==> config.mk <==
export PLATFORM = asap7
export DESIGN_NAME = control_unit
export DESIGN_NICKNAME = d
export VERILOG_FILES = /design/src/rtl/cpu_pkg.sv /design/src/rtl/control_decoder.sv /design/src/rtl/control_unit.sv
export SDC_FILE = /design/constraint.sdc
export NUM_CORES = 1
export LEC_CHECK = 0
export BUFFER_PORTS_ARGS = -buffer_cell BUFx2_ASAP7_75t_R
export CAP_MARGIN = 10
export CORE_AREA = 1 1 5.1 5.3
export CORNER = TC
export CTS_BUF_LIST = BUFx4_ASAP7_75t_R BUFx8_ASAP7_75t_R
export CTS_CLUSTER_SIZE = 10
export DETAILED_ROUTE_END_ITERATION = 7
export DIE_AREA = 0 0 6.1 6.3
export GPL_ROUTABILITY_DRIVEN = 1
export GPL_TIMING_DRIVEN = 0
export PLACE_DENSITY = 0.75
export SLEW_MARGIN = 10
export SYNTH_ARGS = -nofsm -noshare
export SYNTH_HDL_FRONTEND = slang
export SYNTH_SLANG_ARGS = --single-unit
==> constraint.sdc <==
# times in ps, capacitances in fF
create_clock -name clk -period 280 [get_ports clk]
set_input_delay 56 -clock clk [delete_from_list [all_inputs] [get_ports clk]]
set_output_delay 56 -clock clk [all_outputs]
set_load 2 [all_outputs]
==> src/rtl/cpu_pkg.sv <==
// Shared definitions for the 8-bit CPU control path.
//   - Opcode encodings (upper nibble of the instruction register).
//   - Microstep encodings T0..T4 for the fixed five-cycle frame.
//   - Bit positions of the control word produced by control_decoder.
package cpu_pkg;

    localparam int STEPS = 5;

    localparam logic [3:0] OP_NOP = 4'h0;
    localparam logic [3:0] OP_LDA = 4'h1;
    localparam logic [3:0] OP_ADD = 4'h2;
    localparam logic [3:0] OP_SUB = 4'h3;
    localparam logic [3:0] OP_STA = 4'h4;
    localparam logic [3:0] OP_LDI = 4'h5;
    localparam logic [3:0] OP_JMP = 4'h6;
    localparam logic [3:0] OP_JC  = 4'h7;
    localparam logic [3:0] OP_JZ  = 4'h8;
    localparam logic [3:0] OP_OUT = 4'hE;
    localparam logic [3:0] OP_HLT = 4'hF;

    localparam logic [2:0] T0 = 3'd0;
    localparam logic [2:0] T1 = 3'd1;
    localparam logic [2:0] T2 = 3'd2;
    localparam logic [2:0] T3 = 3'd3;
    localparam logic [2:0] T4 = 3'd4;

    // Control word bit indices
    localparam int CW_PC_OUT     = 0;
    localparam int CW_PC_INC     = 1;
    localparam int CW_PC_LOAD    = 2;
    localparam int CW_MAR_LOAD   = 3;
    localparam int CW_RAM_OUT    = 4;
    localparam int CW_RAM_LOAD   = 5;
    localparam int CW_LOAD_IR    = 6;
    localparam int CW_IR_OUT     = 7;
    localparam int CW_A_LOAD     = 8;
    localparam int CW_A_OUT      = 9;
    localparam int CW_B_LOAD     = 10;
    localparam int CW_ALU_OUT    = 11;
    localparam int CW_ALU_SUB    = 12;
    localparam int CW_FLAGS_LOAD = 13;
    localparam int CW_OUT_LOAD   = 14;
    localparam int CW_HALT       = 15;
    localparam int CW_W          = 16;

    typedef logic [CW_W-1:0] ctrl_word_t;

endpackage

==> src/rtl/control_decoder.sv <==
// Purely combinational microcode decoder.
//   step       : current microstep (T0..T4)
//   opcode     : instruction[7:4], only meaningful from T2 onward
//   carry_flag : registered ALU carry, gates JC
//   zero_flag  : registered ALU zero, gates JZ
//   cw         : raw control word (no halt/reset masking applied here)
module control_decoder
    import cpu_pkg::*;
(
    input  logic [2:0]  step,
    input  logic [3:0]  opcode,
    input  logic        carry_flag,
    input  logic        zero_flag,
    output ctrl_word_t  cw
);

    always_comb begin
        cw = '0;
        case (step)
            T0: begin
                cw[CW_PC_OUT]   = 1'b1;
                cw[CW_MAR_LOAD] = 1'b1;
            end
            T1: begin
                cw[CW_RAM_OUT] = 1'b1;
                cw[CW_LOAD_IR] = 1'b1;
                cw[CW_PC_INC]  = 1'b1;
            end
            T2: begin
                case (opcode)
                    OP_LDA, OP_ADD, OP_SUB, OP_STA: begin
                        cw[CW_IR_OUT]   = 1'b1;
                        cw[CW_MAR_LOAD] = 1'b1;
                    end
                    OP_LDI: begin
                        cw[CW_IR_OUT] = 1'b1;
                        cw[CW_A_LOAD] = 1'b1;
                    end
                    OP_JMP: begin
                        cw[CW_IR_OUT]  = 1'b1;
                        cw[CW_PC_LOAD] = 1'b1;
                    end
                    // Flags are sampled live here, so a flags_load in the
                    // previous instruction's T4 is already visible.
                    OP_JC: begin
                        cw[CW_IR_OUT]  = carry_flag;
                        cw[CW_PC_LOAD] = carry_flag;
                    end
                    OP_JZ: begin
                        cw[CW_IR_OUT]  = zero_flag;
                        cw[CW_PC_LOAD] = zero_flag;
                    end
                    OP_OUT: begin
                        cw[CW_A_OUT]    = 1'b1;
                        cw[CW_OUT_LOAD] = 1'b1;
                    end
                    OP_HLT: cw[CW_HALT] = 1'b1;
                    default: ;
                endcase
            end
            T3: begin
                case (opcode)
                    OP_LDA: begin
                        cw[CW_RAM_OUT] = 1'b1;
                        cw[CW_A_LOAD]  = 1'b1;
                    end
                    OP_ADD, OP_SUB: begin
                        cw[CW_RAM_OUT] = 1'b1;
                        cw[CW_B_LOAD]  = 1'b1;
                    end
                    OP_STA: begin
                        cw[CW_A_OUT]    = 1'b1;
                        cw[CW_RAM_LOAD] = 1'b1;
                    end
                    default: ;
                endcase
            end
            T4: begin
                if (opcode == OP_ADD || opcode == OP_SUB) begin
                    cw[CW_ALU_OUT]    = 1'b1;
                    cw[CW_A_LOAD]     = 1'b1;
                    cw[CW_FLAGS_LOAD] = 1'b1;
                    cw[CW_ALU_SUB]    = (opcode == OP_SUB);
                end
            end
            default: ;
        endcase
    end

endmodule

==> src/rtl/control_unit.sv <==
// Microstep sequencer for the 8-bit CPU.
//   clk, reset        : rising-edge clock, synchronous active-high reset
//   instruction       : IR contents; [7:4] opcode decoded from T2
//   carry/zero_flag   : registered ALU flags for conditional jumps
//   *_out/*_load/...  : bus strobes, combinational for the whole cycle
//   halt              : machine halted, held until reset
//   step              : current microstep, for debug
// Holds the step counter and halted flag; the decoder supplies the raw
// control word, which is masked here while in reset or halted.
module control_unit
    import cpu_pkg::*;
(
    input  logic       clk,
    input  logic       reset,
    input  logic [7:0] instruction,
    input  logic       carry_flag,
    input  logic       zero_flag,
    output logic       pc_out,
    output logic       pc_inc,
    output logic       pc_load,
    output logic       mar_load,
    output logic       ram_out,
    output logic       ram_load,
    output logic       load_ir,
    output logic       ir_out,
    output logic       a_load,
    output logic       a_out,
    output logic       b_load,
    output logic       alu_out,
    output logic       alu_sub,
    output logic       flags_load,
    output logic       out_load,
    output logic       halt,
    output logic [2:0] step
);

    logic [2:0] step_q, step_d;
    logic       halted, halted_d;
    ctrl_word_t cw, cw_m;

    control_decoder u_dec (
        .step       (step_q),
        .opcode     (instruction[7:4]),
        .carry_flag (carry_flag),
        .zero_flag  (zero_flag),
        .cw         (cw)
    );

    // HLT freezes step at T2 rather than advancing, so the frame stays put.
    always_comb begin
        step_d   = step_q;
        halted_d = halted;
        if (!halted) begin
            if (cw[CW_HALT])
                halted_d = 1'b1;
            else if (step_q == 3'(STEPS - 1))
                step_d = T0;
            else
                step_d = step_q + 3'd1;
        end
    end

    always_ff @(posedge clk) begin
        if (reset) begin
            step_q <= T0;
            halted <= 1'b0;
        end else begin
            step_q <= step_d;
            halted <= halted_d;
        end
    end

    assign cw_m = (reset || halted) ? '0 : cw;

    assign pc_out     = cw_m[CW_PC_OUT];
    assign pc_inc     = cw_m[CW_PC_INC];
    assign pc_load    = cw_m[CW_PC_LOAD];
    assign mar_load   = cw_m[CW_MAR_LOAD];
    assign ram_out    = cw_m[CW_RAM_OUT];
    assign ram_load   = cw_m[CW_RAM_LOAD];
    assign load_ir    = cw_m[CW_LOAD_IR];
    assign ir_out     = cw_m[CW_IR_OUT];
    assign a_load     = cw_m[CW_A_LOAD];
    assign a_out      = cw_m[CW_A_OUT];
    assign b_load     = cw_m[CW_B_LOAD];
    assign alu_out    = cw_m[CW_ALU_OUT];
    assign alu_sub    = cw_m[CW_ALU_SUB];
    assign flags_load = cw_m[CW_FLAGS_LOAD];
    assign out_load   = cw_m[CW_OUT_LOAD];
    assign halt       = !reset && (halted || cw[CW_HALT]);
    assign step       = step_q;

endmodule

==> impl_metrics.yaml, run 1 <==
clock_tree:
  clock_path_buffers: 2
  clk_latency_ps: 44
  htreeDepth: 1
  cts_made_buffers: 3
  path_clk_slew_ps: 10
  clock_sinks: 4
  root_buffer: "BUFx4"
  ctsHoldBuffers: 0
  cts_tree: "done"
run:
  maxCapViolCount: 0
placement:
  port_buffers: 25
  dp_cells: 125
  dp_hpwl_um: 138
  place.gp.congestion: 0.507
worst_hold_path:
  hold_class: "in2reg"
synth:
  syn_area_sq_um: 7.17
  yosysWarnings: 1
  synth_nets: 82
  synthDistinctLibCells: 24
  synth_cells: 70
  synth-seq-cells: 4
  syn_avg_cell_area_sq_um: 0.102
  seq_area_frac_synth: 0.163
detailed_routing:
  first_iter_violations: 2
  ant_nets: 0
  wirelength_um: 198
  viasPerCell: 5.72
  wl_per_cell_um: 1.40
  vias: 806
  first_pass_iters: 2
  drc: 0
sta:
  setup_viol: 13
  worst_clock_skew_ps: 0.792
  period_share: 1.07
  hold_ws_ps: 29.4
  drv_slew: 0
  maxSlewHeadroom: 0.839
  rsz0062_at_grt: "yes"
  post-route-min-period_ps: 299
  finalHoldViolCount: 0
  worstMarginPinSlew_ps: 51.4
  setup_slack_ps: -19.2
  max_freq_ghz: 3.34
floorplanning:
  io_pins: 31
  die_width_um: 6.10
  die_area_sq_um: 38.4
  initial_core_util: 0.437
  core-area_sq_um: 16.4
  rows: 15
  die_y_um: 6.30
global_routing:
  m3_usage: 0.138
  grt_max_degree: 11
  grt_pass1_wl_um: 319
  grt-ovfl-total: 0
  grt_usage: 0.0632
  gr-usage-m4: 0.0287
  grt_pass1_vias: 791
  grt-busiest-layer: "M3"
  use_m2: 0.115
critical_path:
  path_common_cell: "BUFx6f"
  worst-setup-path-type: "reg2out"
  cp_slowest_cell: "DFFHQNx1"
  end_kind: "output port"
  start_kind: "flip-flop"
  cp_data_arrival_time_ps: 243
  critPathMaxStageDelay_ps: 63
  required_ps: 224
  crit_buf_inv: 2
  path_max_fanout: 4
  cp_cell_sequence: "BUFx6f, AND4x2, AND3x1, OA211x2, BUFx6f"
  cpLargestDelayFamily: "simple AND/OR/NAND/NOR gates"
status:
  outcome: "complete, but fails checks"
  violations: "negative setup slack"
finish:
  area_growth_pct: 69.3
  final_cells: 141
  layout.nets: 125
  n_antenna_cell: 0
  drive_above_1_share: 0.577
power:
  p_leak_uw: 0.0141
  vdd_ir_drop_max_uv: 1240
  power_density_mw_per_mm2: 7050
[cell type report]
| cell class | count | area (sq um) |
|---|---|---|
| flip-flops and latches | 4 | 1.17 |
| inverters | 10 | 0.612 |
| repair buffers | 38 | 3.40 |
| well taps | 30 | 0.875 |
| clock buffers | 3 | 0.306 |
| fillers | 103 | 4.26 |
| plain buffers | 6 | 0.685 |
| multi-input cells | 50 | 5.10 |
[metrics by stage]
step	total power, uW	cell area [sq um]	TNS (ps)	setup WS (ps)	util
after global placement	50.2	9.87	-35.6	-15.0	0.602
after CTS	83.7	11.7	-154	-20.8	0.715
after global routing	88.7	12.1	-210	-23.8	0.740
final	85.7	12.1	-136	-19.2	0.740
after floorplan	42.0	7.17	0	29.5	-
after detailed placement	50.4	9.87	-37.9	-15.7	0.602
[report_power, final]
part / total, uW / switching (uW) / internal [uW]
Clock: 25.7 / 6.72 / 19.0
Combinational: 40.5 / 19.1 / 21.4
Sequential: 19.4 / 0.720 / 18.7
[timing repair]
item                       CTS  global route
cloned                       0             0
setup buffers               10             3
setup endpoints to repair   13            15
pin swaps                   10             4
gates resized for setup     22             5
[path summary, 6_finish.rpt]
path                 from  endpoint  slack, ps  cells after the start
hold / removal      reset    halted         29                      2
setup / recovery  step[2]     a_out        -19                      5
setup reg to reg  step[0]   step[0]         65                      6
hold reg to reg    halted    halted         72                      2
[cells in the final DEF (no fill, tap or decap), drive strengths merged, types with 2 or more instances in the layout]
cell,Yosys,routed
DFFHQN,4,4
BUF,6,47
AND4,7,7
INV,10,10
NAND2,2,2
AND3,10,10
AOI21,2,2
OR3,3,3
OR2,2,2
OA211,2,2
AND2,2,2
OA21,4,4
AO21,5,5
NOR2,4,4
OR4,3,3
[flip-flops by register name, indices dropped and copies added (netlist names)]
signal / cells
halted: 1
step: 3
[layer usage]
layer | share of wire | wire [um] | up-vias
M1 | - | - | 331
M2 | 0.32 | 64 | 411
M3 | 0.50 | 99 | 54
M4 | 0.14 | 27 | 10
M5 | 0.035 | 7 | 0
M6 | 0 | 0 | 0
M7 | 0 | 0 | -
[cell usage after synthesis, drive strengths merged]
master	n	share of area
OA21	4	0.057
NAND3	1	0.022
INV	10	0.081
AND4	7	0.10
BUF	6	0.073
OR4	3	0.043
AOI21	2	0.033
AND2	2	0.024
NAND2	2	0.024
AND3	10	0.12
XNOR2	1	0.022
NOR2	4	0.049
DFFHQN	4	0.16
AO32	1	0.016
OA211	2	0.033
OR2	2	0.024
AO21	5	0.061
AND5	1	0.016
OR3	3	0.037
[cells by family after synthesis]
family,Yosys count,synth area share
AO/OA/AOI/OAI,14,0.199
flip-flops,4,0.163
XOR/XNOR,1,0.0224
AND/OR/NAND/NOR,35,0.461
buffers and inverters,16,0.154
(Power assumes the default switching activity.)
==> inputs of run 2 (changes only) <==
==> constraint.sdc (replaced) <==
# times in ps, capacitances in fF
create_clock -name clk -period 310 [get_ports clk]
set_input_delay 62 -clock clk [delete_from_list [all_inputs] [get_ports clk]]
set_output_delay 62 -clock clk [all_outputs]
set_load 2 [all_outputs]
==> run 2 against run 1 <==
  * The run now ends clean
  * Worst setup slack better by 21 ps
  * Clock power down 9.7%
  * Total power down 12%
  * Core utilization down 3.3 points
  * Worst hold slack better by 6.1 ps
  * Non-clock buffer count down 2
  * Sequential share of layout area up 0.45 points
  * Critical path depth unchanged
  * Design area down 4.4%
  * Global-route usage down 0.37 points
  * Sequential power down 9%
  * Critical endpoint unchanged
==> impl_metrics.yaml, run 2 (synthesis gave the netlist of run 1 again) <==
sta:
  post-route-min-period_ps: 308
  rsz0062_at_grt: "yes"
  maxSlewHeadroom: 0.842
  max_freq_ghz: 3.25
  worstMarginPinSlew_ps: 50.5
  worst_clock_skew_ps: 0.764
  drv_slew: 0
  setup_viol: 0
  period_share: 0.994
  finalHoldViolCount: 0
floorplanning:
  rows: 15
  core-area_sq_um: 16.4
  die_area_sq_um: 38.4
  initial_core_util: 0.437
  io_pins: 31
  die_y_um: 6.30
  die_width_um: 6.10
finish:
  fillers: 102
  layout_commonest_cell: "BUFx2"
  stdcell_area_sq_um: 11.6
  n_antenna_cell: 0
  area_growth_pct: 61.8
  layout_common_cells: "BUFx2 (24), BUFx3 (14), AND3x1 (10)"
  layout.nets: 123
  largest_register_ff_count: 3
  fin_util: 0.708
  final_cells: 139
  drive_above_1_share: 0.560
global_routing:
  grt_pass1_wl_um: 302
  grt-ovfl-total: 0
  grt_usage: 0.0596
  grt_max_degree: 11
  grt_pass1_vias: 758
power:
  switching_share: 0.313
  p_seq_frac: 0.234
  p_int_uw: 51.6
  clock_power_share: 0.309
  p_leak_uw: 0.0124
  switchingPower_uw: 23.5
  comb_power_share: 0.457
  power_density_mw_per_mm2: 6470
  vdd_ir_drop_max_uv: 1070
detailed_routing:
  drc: 0
  wl_per_cell_um: 1.37
  ant_nets: 0
  first_pass_iters: 2
  viasPerCell: 5.79
  wirelength_um: 191
  first_iter_violations: 13
  vias: 805
critical_path:
  cpLargestDelayFamily: "simple AND/OR/NAND/NOR gates"
  path_max_fanout: 4
  r2r-end: "step[2]"
  regToRegSetupSlack_ps: 98
  critPathMaxStageDelay_ps: 63
  path_common_cell: "BUFx6f"
  worst-setup-path-type: "reg2out"
  cp_slowest_cell: "DFFHQNx1"
  r2r_start: "step[1]"
  crit_buf_inv: 2
  start_kind: "flip-flop"
  r2r_cells: 6
  required_ps: 248
  cp_data_arrival_time_ps: 246
  end_kind: "output port"
  cp_cell_sequence: "BUFx6f, AND4x2, AND3x1, OA211x2, BUFx6f"
placement:
  port_buffers: 25
  placement.cell_area_sq_um: 9.87
  dp_cells: 125
  dp_hpwl_um: 138
  place.gp.congestion: 0.507
worst_hold_path:
  min_to: "halted"
  hold_class: "in2reg"
  whs_path_depth: 2
  hold_start: "reset"
clock_tree:
  clock_sinks: 4
  path_clk_slew_ps: 10
  htreeDepth: 1
  clock_path_buffers: 2
  ctsHoldBuffers: 0
  clk_latency_ps: 44
  cts_made_buffers: 3
  root_buffer: "BUFx4"
  cts_tree: "done"
status:
  outcome: "finished, final reports clean"
run:
  maxCapViolCount: 0
run 2: worst max-delay path by stage:
stage             from  slack [ps]  endpoint  cells after the start
6_report       step[2]           2     a_out                      5
5_1_grt        step[2]          -3    b_load                      5
4_1_cts        step[2]        -0.8     a_out                      5
3_5_place_dp     reset           2     a_out                      6
3_3_place_gp     reset           3     a_out                      6
2_1_floorplan  step[2]          54    a_load                      4
run 2: area by class of cell:
| type | count | area (sq um) | share of cell area |
|---|---|---|---|
| Sequential cell | 4 | 1.17 | 0.101 |
| Inverter | 10 | 0.612 | 0.0528 |
| Tap cell | 30 | 0.875 | 0.0754 |
| Buffer | 6 | 0.598 | 0.0515 |
| Timing Repair Buffer | 36 | 2.96 | 0.255 |
| Clock buffer | 3 | 0.306 | 0.0264 |
| Multi-Input combinational cell | 50 | 5.09 | 0.438 |
run 2: worst register-to-register path: stages (launching register included):
cell and delay (ps):
DFFHQNx1 51, BUFx6f 24, BUFx3 21, BUFx3 19, OR4x1 36, OA211x2 38
NOR2x1 11
run 2: power by group through the flow:
stage	clock, uW	sequential (uW)	combinational, uW
3_3_place_gp	0	17.9	27.5
6_report	23.2	17.6	34.4
4_1_cts	23.6	17.6	32.2
2_1_floorplan	0	17.8	20.1
3_5_place_dp	0	17.9	27.6
5_1_grt	24.5	17.6	35.6
run 2: routing by layer:
layer	up-vias	global-route usage	wire [um]
M2	409	0.112	64
M5	0	0.0239	8
M1	327	-	-
M3	59	0.125	91
M4	10	0.0275	27
M7	-	0	0
M6	0	0	0
run 2: stage by stage:
step,worst slack (ps),hold slack [ps],total power (uW),setup TNS [ps]
6_report,1.97,35.6,75.1,0
4_1_cts,-0.804,34.7,73.4,-0.804
3_5_place_dp,2.35,78.6,45.5,0
2_1_floorplan,53.5,56.7,37.9,0
3_3_place_gp,2.97,77.3,45.4,0
5_1_grt,-3.37,34.9,77.7,-7.12
run 2: what timing repair did:
item                       CTS  global route
setup endpoints to repair    7             6
pin swaps                    2             5
setup buffers                7             4
gates resized for setup      6             5
==> inputs of run 3 (changes only) <==
--- a/config.mk
+++ b/config.mk
@@ -15,7 +15,7 @@
 export DIE_AREA = 0 0 6.1 6.3
 export GPL_ROUTABILITY_DRIVEN = 1
 export GPL_TIMING_DRIVEN = 0
-export PLACE_DENSITY = 0.75
+export PLACE_DENSITY = 0.78
 export SLEW_MARGIN = 10
 export SYNTH_ARGS = -nofsm -noshare
 export SYNTH_HDL_FRONTEND = slang
==> run 3 against run 2 <==
  * Worst setup slack improved by 2.5 ps
  * Cell count decreased by 0.72%
  * Sequential share of layout area increased by 0.19 points
  * Largest power group unchanged
  * Fmax increased by 0.82%
  * Via count decreased by 0.87%
  * Die area unchanged
==> impl_metrics.yaml, run 3 (synthesis gave the netlist of run 1 again) <==
run:
  maxCapViolCount: 0
finish:
  fillers: 125
  final_cells: 138
  layout_commonest_cell: "BUFx2"
  largest_register_ff_count: 3
  layout.nets: 122
  layout_common_cells: "BUFx2 (25), BUFx3 (14), AND3x1 (10)"
  drive_above_1_share: 0.556
  n_antenna_cell: 0
  area_growth_pct: 58.7
critical_path:
  cp_slowest_cell: "DFFHQNx1"
  path_common_cell: "OR4x1"
  crit_buf_inv: 3
  required_ps: 248
  worst-setup-path-type: "reg2out"
  path_max_fanout: 6
  end_kind: "output port"
  critPathMaxStageDelay_ps: 52
  cp_data_arrival_time_ps: 244
  cpLargestDelayFamily: "simple AND/OR/NAND/NOR gates"
  start_kind: "flip-flop"
  cp_cell_sequence: "BUFx6f, INVx8, OR4x1, OR4x1, AOI21x1, BUFx3"
clock_tree:
  path_clk_slew_ps: 10
  clk_latency_ps: 44
  cts_made_buffers: 3
  htreeDepth: 1
  root_buffer: "BUFx4"
  cts_tree: "done"
  clock_path_buffers: 2
  clock_sinks: 4
global_routing:
  grt_pass1_wl_um: 307
  grt_max_degree: 11
  grt_usage: 0.0615
  grt-ovfl-total: 0
  grt_pass1_vias: 789
sta:
  worstMarginPinSlew_ps: 51.0
  drv_slew: 0
  setup_slack_ps: 4.47
  post-route-min-period_ps: 306
  period_share: 0.986
  maxSlewHeadroom: 0.841
  finalHoldViolCount: 0
  setup_viol: 0
  rsz0062_at_grt: "yes"
  max_freq_ghz: 3.27
  worst_clock_skew_ps: 0.888
power:
  comb_power_share: 0.454
  switchingPower_uw: 23.3
  p_leak_uw: 0.0118
  p_int_uw: 51.2
  switching_share: 0.313
  power_density_mw_per_mm2: 6550
  p_seq_frac: 0.234
  clock_power_share: 0.312
  vdd_ir_drop_max_uv: 1430
detailed_routing:
  vias: 798
  ant_nets: 0
  wirelength_um: 190
  first_iter_violations: 25
  drc: 0
  viasPerCell: 5.78
  wl_per_cell_um: 1.38
  first_pass_iters: 2
floorplanning:
  core-area_sq_um: 16.4
  die_width_um: 6.10
  rows: 15
  initial_core_util: 0.437
  io_pins: 31
  die_y_um: 6.30
  die_area_sq_um: 38.4
status:
  outcome: "finished, final reports clean"
placement:
  port_buffers: 25
  dp_hpwl_um: 141
  pre_cts_slack_ps: 1.03
  dp_cells: 125
  place.gp.congestion: 0.498
worst_hold_path:
  hold_class: "in2reg"
## run 3: cell count changes in the layout (fill, tap and decap cells not counted), sizes merged
cell	delta
BUF	-1
## run 3: path summary, 6_finish.rpt
kind	endpoint	depth (start not counted)	startpoint	slack (ps)
worst min register to register	halted	2	halted	75
worst max-delay path	halt	6	step[0]	4
worst max register to register	halted	6	step[0]	99
worst min-delay path	halted	2	reset	35
## run 3: power by group through the flow
| stage | logic, uW | registers [uW] | clock network (uW) |
|---|---|---|---|
| 2_1_floorplan | 20.1 | 17.8 | 0 |
| 3_3_place_gp | 27.4 | 17.9 | 0 |
| 3_5_place_dp | 27.7 | 17.9 | 0 |
| 4_1_cts | 32.4 | 17.5 | 23.3 |
| 5_1_grt | 35.3 | 17.5 | 24.0 |
| 6_report | 33.9 | 17.5 | 23.2 |
## run 3: repair_timing
item                                    CTS  global route
hold endpoints to repair                  0             0
setup buffers                             7             3
endpoints found under the setup margin    7             5
resized for setup                         6             3
hold buffers                              0             0
pin swaps                                 2             2
## run 3: stage by stage
stage / power [uW] / util / TNS (ps) / instance area [sq um] / hold WS, ps
2_1_floorplan: 37.9 / - / 0 / 7.17 / 56.7
3_3_place_gp: 45.2 / 0.602 / 0 / 9.87 / 76.9
3_5_place_dp: 45.6 / 0.602 / 0 / 9.87 / 78.2
4_1_cts: 73.2 / 0.676 / 0 / 11.1 / 34.8
5_1_grt: 76.8 / 0.694 / -0.809 / 11.4 / 35.2
6_report: 74.6 / 0.694 / 0 / 11.4 / 35.0
## run 3: cell type report
cell class              instances  area (sq um)  area share
clock buffers                   3         0.306      0.0269
inverters                      10         0.612      0.0538
flip-flops and latches          4          1.17       0.102
repair buffers                 35          2.74       0.241
plain buffers                   6         0.598      0.0525
well taps                      30         0.875      0.0768
multi-input cells              50          5.09       0.447
## run 3: metal layers
layer | part of all wire | routed length, um | track usage | vias to the layer above
M1 | - | - | - | 325
M2 | 0.33 | 62 | 0.117 | 412
M3 | 0.50 | 95 | 0.126 | 48
M4 | 0.12 | 23 | 0.0275 | 13
M5 | 0.047 | 9 | 0.0294 | 0
M6 | 0 | 0 | 0 | 0
M7 | 0 | 0 | 0 | -
